## src/rtl/cache_burst_responder.sv

```systemverilog
// rtl/cache_burst_responder.sv - cache line fill / single-word write responder on a word-wide memory port
module cache_burst_responder #(
  parameter int ADDR_W = 28
) (
  input  logic              clk_i,
  input  logic              reset_i,
  input  logic [31:0]       cache_addr_i,
  input  logic              sdram_req_i,
  input  logic              sdram_rw_i,
  input  logic [15:0]       data_to_sdram_i,
  output logic [15:0]       data_from_sdram_o,
  output logic              sdram_fill_o,
  output logic              sdram_wrack_o,
  output logic [ADDR_W-3:0] mem_addr_o,
  output logic              mem_req_o,
  output logic              mem_we_o,
  output logic [31:0]       mem_wdata_o,
  input  logic [31:0]       mem_rdata_i,
  input  logic              mem_ack_i
);

  typedef enum logic [2:0] {
    IDLE   = 3'd0,
    FETCH  = 3'd1,
    STREAM = 3'd2,
    WRLO   = 3'd3,
    WRMEM  = 3'd4,
    WRDONE = 3'd5
  } state_t;

  state_t            state_q, state_d;
  // FETCH: word index k (bits [1:0]); STREAM: halfword index j (bits [2:0])
  logic [2:0]        cnt_q, cnt_d;
  // latched word address; bits [1:0] hold the critical word for reads
  logic [ADDR_W-3:0] waddr_q, waddr_d;
  // cleared by the fill strobe, set again once the cache has dropped its request
  logic              armed_q, armed_d;
  // the write acknowledge has already been pulsed in this WRDONE visit
  logic              acked_q, acked_d;
  // line buffer in fetch order (critical word first); word 0 doubles as write buffer
  logic [31:0]       line_q [4];
  logic [1:0]        word_sel;
  logic              unused_addr;

  assign unused_addr = ^{cache_addr_i[31:ADDR_W], cache_addr_i[1:0]};
  // wrapping 2-bit add keeps the fetch inside the aligned line
  assign word_sel    = waddr_q[1:0] + cnt_q[1:0];

  // State and control registers with synchronous reset
  always_ff @(posedge clk_i) begin
    if (reset_i) begin
      state_q <= IDLE;
      cnt_q   <= 3'd0;
      waddr_q <= '0;
      armed_q <= 1'b1;
      acked_q <= 1'b0;
    end else begin
      state_q <= state_d;
      cnt_q   <= cnt_d;
      waddr_q <= waddr_d;
      armed_q <= armed_d;
      acked_q <= acked_d;
    end
  end

  // Line buffer capture; reset only blocks writes and never clears the contents
  always_ff @(posedge clk_i) begin
    if (!reset_i) begin
      if (state_q == IDLE && sdram_req_i && armed_q && !sdram_rw_i) begin
        line_q[0][31:16] <= data_to_sdram_i;
      end
      if (state_q == WRLO) begin
        line_q[0][15:0] <= data_to_sdram_i;
      end
      if (state_q == FETCH && mem_ack_i) begin
        line_q[cnt_q[1:0]] <= mem_rdata_i;
      end
    end
  end

  // Next-state and output decode; every output idles at zero
  always_comb begin
    state_d           = state_q;
    cnt_d             = cnt_q;
    waddr_d           = waddr_q;
    armed_d           = armed_q | ~sdram_req_i;
    acked_d           = acked_q;
    data_from_sdram_o = 16'h0000;
    sdram_fill_o      = 1'b0;
    sdram_wrack_o     = 1'b0;
    mem_addr_o        = '0;
    mem_req_o         = 1'b0;
    mem_we_o          = 1'b0;
    mem_wdata_o       = 32'h0000_0000;
    case (state_q)
      IDLE: begin
        // mem_ack is deliberately ignored here so stale acks are dropped
        if (sdram_req_i && armed_q) begin
          waddr_d = cache_addr_i[ADDR_W-1:2];
          cnt_d   = 3'd0;
          acked_d = 1'b0;
          state_d = sdram_rw_i ? FETCH : WRLO;
        end
      end
      FETCH: begin
        mem_req_o  = 1'b1;
        mem_addr_o = {waddr_q[ADDR_W-3:2], word_sel};
        if (mem_ack_i) begin
          cnt_d = cnt_q + 3'd1;
          if (cnt_q[1:0] == 2'd3) begin
            cnt_d   = 3'd0;
            armed_d = 1'b0;
            state_d = STREAM;
          end
        end
      end
      STREAM: begin
        // the cache cannot stall, so the index advances every cycle
        data_from_sdram_o = cnt_q[0] ? line_q[cnt_q[2:1]][15:0] : line_q[cnt_q[2:1]][31:16];
        sdram_fill_o      = (cnt_q == 3'd0);
        cnt_d             = cnt_q + 3'd1;
        if (cnt_q == 3'd7) begin
          state_d = IDLE;
        end
      end
      WRLO: begin
        state_d = WRMEM;
      end
      WRMEM: begin
        mem_req_o   = 1'b1;
        mem_we_o    = 1'b1;
        mem_addr_o  = waddr_q;
        mem_wdata_o = line_q[0];
        if (mem_ack_i) begin
          state_d = WRDONE;
        end
      end
      WRDONE: begin
        sdram_wrack_o = ~acked_q;
        acked_d       = 1'b1;
        if (!sdram_req_i) begin
          state_d = IDLE;
        end
      end
      default: begin
        state_d = IDLE;
      end
    endcase
  end

endmodule

```

## config.mk

```make
export PLATFORM = asap7
export DESIGN_NAME = cache_burst_responder
export DESIGN_NICKNAME = d
export VERILOG_FILES = /design/src/rtl/cache_burst_responder.sv
export SDC_FILE = /design/constraint.sdc
export NUM_CORES = 1
export LEC_CHECK = 0
export ABC_AREA = 0
export BUFFER_PORTS_ARGS = -buffer_cell BUFx2_ASAP7_75t_R
export CAP_MARGIN = 20
export CORE_MARGIN = 1.2
export CORE_UTILIZATION = 60
export CORNER = TC
export DETAILED_ROUTE_END_ITERATION = 7
export GPL_ROUTABILITY_DRIVEN = 0
export PLACE_DENSITY = 0.92
export SETUP_SLACK_MARGIN = 5.0
export SLEW_MARGIN = 25
export SYNTH_ARGS = -nofsm -noshare
export SYNTH_HDL_FRONTEND = slang
export SYNTH_SLANG_ARGS = --single-unit
```

## constraint.sdc

```tcl
# times in ps, capacitances in fF
create_clock -name clk_i -period 530 [get_ports clk_i]
set_clock_uncertainty 5 [all_clocks]
set_input_delay 53 -clock clk_i [delete_from_list [all_inputs] [get_ports clk_i]]
set_output_delay 53 -clock clk_i [all_outputs]
set_load 1 [all_outputs]
```

==> run_results.csv, run 1 <==
group,metric,value,unit
setup_path,r2r_slack,85,ps
place,dp_hpwl,1910,um
clock_tree,cts_sinks,164,
job,cap_violations,0,
yosys,async_flop_share,0,%
yosys,synth_ff_type,"DFFHQNx1",
final_layout,syn_to_final_growth,16.2,%
floorplanning,die_x,16.5,um
clock_tree,clk_pin_slew_worst_paths,19,ps
sta,setup_tns,0,ps
routing,vias,9331,
sta,clock.fmax,2.14,GHz
min_path,worstHoldEndpoint,"line_q[3][24]",
min_path,min_path_type,"in -> reg",
power,power_density,11000,mW/mm2
final_layout,diodes,0,
yosys,syn_inst,976,
clock_tree,root_buffer,"BUFx4",
yosys,synth_comb_area_leader,"simple AND/OR/NAND/NOR gates",
setup_path,arrival,409,ps
yosys,yosysWarningCount,1,
place,io_buffers,156,
min_path,hp-start,"mem_rdata_i[24]",
global_routing,gr-total-overflow,0,
yosys,syn-cell-area,120,um2
setup_path,path_cells,"BUFx6f, OA211x2, OR3x1, AND3x1, BUFx2",
sta,setup_viol,0,
clock_tree,ctsLongestPathBuffers,2,
final_layout,drive_gt1_share,42.3,%
sta,slew_headroom,29.5,%
floorplanning,core,194,um2
yosys,synth-seq-cells,164,
floorplanning,core.rowCount,51,
sta,rsz0062_at_grt,"false",
setup_path,reg2reg_depth,5,
routing,drtIter0Drc,221,
sta,worst_hold_slack,4.57,ps
routing,ant_nets,0,
sta,fin_crit,467,ps
yosys,synth.avg_cell_area,0.123,um2
setup_path,startpoint_type,"flop",
setup_path,crit_slowest_cell,"DFFHQNx3",
power,p_leak,131,nW
setup_path,path_class,"reg -> out",
global_routing,first_global_vias,8547,
sta,hold_violations,0,
clock_tree,cts_tree,"done",
yosys,synthAdderAreaFrac,0,%
yosys,synthXorXnorAreaFrac,0.134,%
final_layout,layout.cells.most_common,"BUFx2",
floorplanning,io_pins,163,
clock_tree,h-tree-depth,4,
routing,wl_per_cell,2.24,um
setup_path,critPathCaptureType,"output pin",
floorplanning,fp.dieH,16.5,um
clock_tree,clkLatencyLatePin,85,ps
setup_path,worstPathRequired,472,ps
setup_path,r2r_start,"state_q[1]",
yosys,yosysUniqueCellTypes,31,
setup_path,critical_path_peak_fanout,52,
sta,worst_slew_pin_slew,226,ps
sta,finalMaxSlewViolations,0,
floorplanning,fp.dieArea,274,um2
yosys,yosys.area_share.simple,28.2,%
routing,viasPerCell,7.39,
setup_path,cp_slowest_stage_delay,117,ps
floorplanning,start_util,61.9,%
global_routing,grt_pass1_wl,4310,um
setup_path,r2r_end,"line_q[0][29]",
routing,drc,0,
setup_path,cp_num_buf_inv,2,
status,outcome,"complete, no violations",
routing,drtPass1Iterations,4,
sta,timing.final.crit_share,88.1,%
final_layout,final_cell_mix,"216 x BUFx2, 163 x DFFHQNx1, 156 x NAND2x1",
yosys,synth_compound_area_share,23.5,%
yosys,ys_seq_area_share,39.8,%
yosys,syn_nets,1061,
global_routing,grt_max_degree,54,
global_routing,grtUsageTotal,12.1,%
routing,wirelength,2830,um
min_path,hold-path-cell-count,3,
final_layout,nets,1234,
clock_tree,numCtsBuffers,17,
setup_path,crit_family,"flip-flops",
power,vdd_drop_max,3870,uV
==> worst register-to-register path: stages, from the launching register on <==
cell and delay (ps):
DFFHQNx1 98, INVx2 35, OR5x1 99, OA33x2 117, NAND2x1 50, OA21x2 28
==> through the flow <==
step	power [mW]	area [um2]	cells	worst slack, ps	utilization, %
finish	1.54	140	1263	62.9	71.9
global route	1.58	140	1263	53.2	71.9
CTS	1.53	140	1262	66.5	71.9
detailed placement	1.21	129	1172	99.3	66.7
global placement	1.20	129	1172	107	66.7
floorplan	1.12	120	976	233	-
==> state kept, by name (all words and copies together) (netlist names), named ones only <==
register  count
cnt_q         3
state_q       3
armed_q       1
acked_q       1
line_q      128
waddr_q      26
==> cell usage after synthesis, types with 2 or more instances <==
library cell / n / area share [%]
BUFx4f: 4 / 0.39
OA211x2: 93 / 9.0
NAND2x1: 156 / 11
OAI21x1: 4 / 0.39
BUFx6f: 5 / 0.61
OR5x1: 2 / 0.19
NOR2x1: 94 / 6.8
AND4x1: 3 / 0.25
AND2x2: 51 / 3.7
AO32x1: 2 / 0.19
OR4x1: 4 / 0.34
DFFHQNx1: 164 / 40
AND3x1: 29 / 2.1
AOI21x1: 3 / 0.29
BUFx3: 4 / 0.29
BUFx12f: 2 / 0.44
OR2x2: 5 / 0.36
INVx1: 74 / 2.7
INVx2: 2 / 0.097
OA21x2: 70 / 5.9
AO21x1: 98 / 7.1
BUFx2: 63 / 3.8
OR3x1: 36 / 2.6
==> cell type report <==
type,count,area [um2]
clock buffer,18,3.81
clock inverter,13,2.01
fill,878,54.5
inverter,77,3.43
multi-input combinational,657,62.2
sequential,164,47.9
tap,102,2.97
timing repair buffer,232,17.3
==> power breakdown <==
part | leakage (nW) | switching [mW] | internal, mW
combinational | 86.6 | 0.256 | 0.296
clock | 7.50 | 0.160 | 0.166
sequential | 36.4 | 0.0980 | 0.562
total | 131 | 0.513 | 1.02
==> worst max-delay path by stage <==
stage                from                    to  slack, ps  cells after the start
2_1_floorplan  state_q[2]         line_q[2][23]        233                      8
3_3_place_gp   state_q[1]         line_q[0][24]        107                      5
3_5_place_dp   state_q[1]         line_q[0][29]         99                      5
4_1_cts        state_q[0]         mem_addr_o[0]         67                      7
5_1_grt              flop  data_from_sdram_o[0]         53                      6
6_report             flop  data_from_sdram_o[2]         63                      5
==> kinds of logic (layout without fill, tap and decap cells) <==
family | count (synthesis) | in the layout
flops | 164 | 164
xor+xnor | 1 | 1
simple gates | 382 | 382
buf+inv | 155 | 340
compound gates | 274 | 274
==> timing repair <==
| action | CTS | global route |
|---|---|---|
| hold endpoints to repair | 92 | 1 |
| resized for setup | 0 | 0 |
| hold buffers | 59 | 1 |
| setup buffers | 0 | 0 |
==> metal layers <==
metal / vias up / track usage, % / share of wire, % / routed length [um]
M7: - / 0 / 0 / 0
M6: 0 / 0 / 0 / 0
M5: 0 / 3.86 / 3.7 / 106
M4: 100 / 5.35 / 15 / 429
M3: 756 / 24.2 / 48 / 1360
M2: 4881 / 25.7 / 33 / 934
M1: 3594 / - / - / -
Note: power is estimated with default switching activity, not from simulation.
==> run 2, diff against run 1 <==
--- a/constraint.sdc
+++ b/constraint.sdc
@@ -4,3 +4,3 @@
 set_input_delay 53 -clock clk_i [delete_from_list [all_inputs] [get_ports clk_i]]
 set_output_delay 53 -clock clk_i [all_outputs]
-set_load 1 [all_outputs]
+set_load 5 [all_outputs]
==> run_results.csv, run 2 (synthesis results as in run 1) <==
group,metric,value,unit
clock_tree,ctsLongestPathBuffers,2,
setup_path,worstPathRequired,472,ps
setup_path,crit_family,"buffers and inverters",
global_routing,first_global_vias,8434,
final_layout,final_cell_mix,"217 x BUFx2, 163 x DFFHQNx1, 156 x NAND2x1",
routing,drtIter0Drc,245,
final_layout,largest_reg_flops,128,
floorplanning,fp.dieH,16.5,um
setup_path,cp_num_buf_inv,2,
floorplanning,io_pins,163,
sta,hold_violations,0,
setup_path,startpoint_type,"flop",
final_layout,final_cell_area,140,um2
place,dp_hpwl,1850,um
global_routing,grtUsageTotal,12.0,%
global_routing,busiest_layer,"M2",
clock_tree,root_buffer,"BUFx4",
status,outcome,"complete, no violations",
job,cap_violations,0,
sta,fin_crit,484,ps
global_routing,use_m4,4.62,%
setup_path,crit_slowest_cell,"OA211x2",
clock_tree,clk_pin_slew_worst_paths,19,ps
power,vdd_drop_max,3820,uV
routing,wl_m3,1380,um
clock_tree,cts_sinks,164,
setup_path,critPathCaptureType,"output pin",
sta,clock.fmax,2.07,GHz
floorplanning,fp.dieArea,274,um2
routing,viasPerCell,7.39,
global_routing,grt_max_degree,129,
global_routing,gr-total-overflow,0,
final_layout,reg_top3,"line_q: 128 flops, waddr_q: 26 flops",
sta,timing.final.crit_share,91.3,%
sta,setup_tns,0,ps
routing,drtPass1Iterations,4,
final_layout,fillCellCount,887,
final_layout,layout.cells.most_common,"BUFx2",
setup_path,path_cells,"BUFx6f, OA211x2, OR3x1, AND3x1, BUFx2",
power,power_density,11400,mW/mm2
routing,ant_nets,0,
routing,wirelength_m2,931,um
routing,wirelength,2790,um
floorplanning,die_x,16.5,um
sta,finalMaxSlewViolations,0,
floorplanning,core.rowCount,51,
final_layout,top_register,"line_q",
routing,vias,9334,
clock_tree,clkLatencyLatePin,85,ps
clock_tree,cts_resized,0,
clock_tree,cts_tree,"done",
clock_tree,numCtsBuffers,17,
min_path,min_path_type,"in -> reg",
setup_path,arrival,426,ps
global_routing,grt_use_m2,26.2,%
sta,setup_viol,0,
global_routing,use_m3,24.9,%
final_layout,drive_gt1_share,42.3,%
setup_path,critical_path_peak_fanout,128,
setup_path,cp_slowest_stage_delay,77,ps
place,io_buffers,156,
clock_tree,h-tree-depth,4,
final_layout,diodes,0,
floorplanning,core,194,um2
routing,dr_wl_m4,410,um
sta,rsz0062_at_grt,"false",
global_routing,grt_pass1_wl,4300,um
routing,drc,0,
power,p_leak,130,nW
final_layout,nets,1233,
routing,wl_per_cell,2.21,um
sta,worst_slew_pin_slew,272,ps
place,place_area,129,um2
setup_path,path_class,"reg -> out",
final_layout,syn_to_final_growth,16.4,%
floorplanning,start_util,61.9,%
sta,slew_headroom,15.1,%
## run 2: what timing repair did
action,CTS,global route
hold buffers,58,2
setup buffers,0,0
endpoints found under the hold margin,90,3
endpoints found under the setup margin,0,0
## run 2: path summary, 6_finish.rpt
check                      start                    to  slack (ps)  cells past startpoint
setup / recovery            flop  data_from_sdram_o[2]          46                      5
hold / removal    mem_rdata_i[8]          line_q[3][8]           4                      3
hold reg to reg     line_q[1][9]          line_q[1][9]          60                      2
setup reg to reg      state_q[1]         line_q[0][21]         118                      6
## run 2: report_power, final
part | total, mW | switching [mW] | internal (mW)
clock | 0.329 | 0.158 | 0.171
combinational | 0.607 | 0.308 | 0.298
sequential | 0.654 | 0.0923 | 0.562
## run 2: final cells by class
cell class	instances	area, um2	area share (%)
multi-input combinational	657	62.2	44.5
sequential	164	47.9	34.2
timing repair buffer	231	17.2	12.3
clock inverter	12	2.16	1.54
inverter	77	3.43	2.45
tap	102	2.97	2.13
clock buffer	20	3.99	2.86
## run 2: tightest hold or removal path, cell delays in order
cell	delay (ps)
BUFx2	15
BUFx2	20
AO21x1	21
## run 2: metrics by stage
stage	setup slack (ps)	total power, mW	util [%]	hold WS, ps	std cells
2_1_floorplan	217	1.17	-	56.2	976
5_1_grt	46.2	1.63	72.0	1.62	1263
3_5_place_dp	126	1.26	66.6	60.0	1171
6_report	46.0	1.59	72.0	4.00	1263
3_3_place_gp	134	1.25	66.6	59.8	1171
4_1_cts	59.2	1.59	72.0	0.174	1261
## run 2: layer usage
metal	vias up	share of wire, %
M7	-	0
M6	0	0
M5	2	2.4
M4	86	15
M3	758	49
M2	4895	33
M1	3593	-
==> run 3, diff against run 2 <==
RECOVER_POWER = 25   (was default)
==> run_results.csv, run 3 (synthesis results as in run 1) <==
group,metric,value,unit
setup_path,crit_family,"buffers and inverters",
floorplanning,fp.dieH,16.5,um
global_routing,gr-total-overflow,0,
setup_path,cp_num_buf_inv,2,
clock_tree,cts_sinks,164,
final_layout,top_register,"line_q",
clock_tree,cts_hold_buf,58,
setup_path,critPathCaptureType,"output pin",
final_layout,reg_top3,"line_q: 128 flops, waddr_q: 26 flops",
routing,viasPerCell,7.39,
setup_path,arrival,426,ps
power,power_density,11400,mW/mm2
final_layout,fin_cells,1263,
setup_path,startpoint_type,"flop",
final_layout,drive_gt1_share,42.1,%
place,dp_hpwl,1850,um
sta,clock.fmax,2.07,GHz
global_routing,grt_max_degree,129,
setup_path,crit_slowest_cell,"OA211x2",
routing,drtIter0Drc,245,
clock_tree,root_buffer,"BUFx4",
global_routing,grtUsageTotal,12.0,%
floorplanning,io_pins,163,
place,io_buffers,156,
routing,ant_nets,0,
floorplanning,fp.dieArea,274,um2
routing,drtPass1Iterations,4,
setup_path,worstPathRequired,472,ps
place,placed_cells,1171,
min_path,min_path_type,"in -> reg",
global_routing,first_global_vias,8434,
sta,hold_violations,0,
sta,setup_ws,46.0,ps
final_layout,nets,1233,
setup_path,path_cells,"BUFx6f, OA211x2, OR3x1, AND3x1, BUFx2",
status,outcome,"complete, no violations",
final_layout,layout.cells.most_common,"BUFx2",
clock_tree,h-tree-depth,4,
floorplanning,start_util,61.9,%
job,cap_violations,0,
power,p_leak,130,nW
setup_path,cp_slowest_stage_delay,77,ps
routing,wl_per_cell,2.21,um
routing,wirelength,2790,um
routing,drc,0,
final_layout,syn_to_final_growth,16.4,%
clock_tree,cts_resized,0,
sta,finalMaxSlewViolations,0,
clock_tree,ctsLongestPathBuffers,2,
floorplanning,core.rowCount,51,
sta,rsz0062_at_grt,"false",
final_layout,diodes,0,
sta,timing.final.crit_share,91.3,%
clock_tree,cts_tree,"done",
setup_path,critical_path_peak_fanout,128,
sta,setup_tns,0,ps
sta,setup_viol,0,
place,dp_slack,126,ps
clock_tree,numCtsBuffers,17,
global_routing,grt_pass1_wl,4300,um
routing,vias,9336,
power,vdd_drop_max,3790,uV
sta,slew_headroom,15.1,%
final_layout,largest_reg_flops,128,
sta,worst_hold_slack,4.00,ps
sta,worst_slew_pin_slew,272,ps
floorplanning,core,194,um2
final_layout,final_cell_mix,"220 x BUFx2, 163 x DFFHQNx1, 156 x NAND2x1",
setup_path,path_class,"reg -> out",
clock_tree,cts_setup_buffers,0,
clock_tree,clk_pin_slew_worst_paths,19,ps
floorplanning,die_x,16.5,um
clock_tree,clkLatencyLatePin,85,ps
sta,fin_crit,484,ps
## run 3: cell types whose count changed in the layout (fill, tap and decap cells not counted)
cell	change
BUFx3	-3
INVx1	+2
INVx3	-1
BUFx2	+3
INVx2	-1
## run 3: report_power, final
| group | internal, mW | total (mW) | switching [mW] |
|---|---|---|---|
| combinational | 0.299 | 0.607 | 0.308 |
| sequential | 0.562 | 0.654 | 0.0918 |
| clock | 0.171 | 0.329 | 0.158 |
| total | 1.03 | 1.59 | 0.558 |
## run 3: tightest hold or removal path, delay by kind of cell
family / cells / cell delay [ps]
buf+inv: 2 / 35
compound gates: 1 / 21
## run 3: path summary, 6_finish.rpt
| path | from | end | slack, ps | depth (start not counted) |
|---|---|---|---|---|
| min reg2reg | line_q[1][9] | line_q[1][9] | 60 | 2 |
| min | mem_rdata_i[8] | line_q[3][8] | 4 | 3 |
| max reg2reg | state_q[1] | line_q[0][21] | 95 | 6 |
| max | flop | data_from_sdram_o[2] | 46 | 5 |
## run 3: per-layer routing
metal | track usage (%) | wire length [um] | vias to the layer above
M3 | 24.9 | 1380 | 759
M1 | - | - | 3593
M6 | 0 | 0 | 0
M7 | 0 | 0 | -
M5 | 2.44 | 67 | 2
M2 | 26.2 | 931 | 4896
M4 | 4.62 | 409 | 86
## run 3: area by class of cell
class                           count  area [um2]
Clock buffer                       20        3.99
Clock inverter                     12        2.16
Fill cell                         885        54.3
Inverter                           77        3.38
Multi-Input combinational cell    657        62.2
Sequential cell                   164        47.9
Tap cell                          102        2.97
Timing Repair Buffer              231        17.2
## run 3: metrics by stage
| step | total power, mW | area, um2 | utilization [%] |
|---|---|---|---|
| 4_1_cts | 1.59 | 140 | 72.0 |
| 3_3_place_gp | 1.25 | 129 | 66.6 |
| 3_5_place_dp | 1.26 | 129 | 66.6 |
| 5_1_grt | 1.63 | 140 | 72.0 |
| 2_1_floorplan | 1.17 | 120 | - |
| 6_report | 1.59 | 140 | 72.0 |
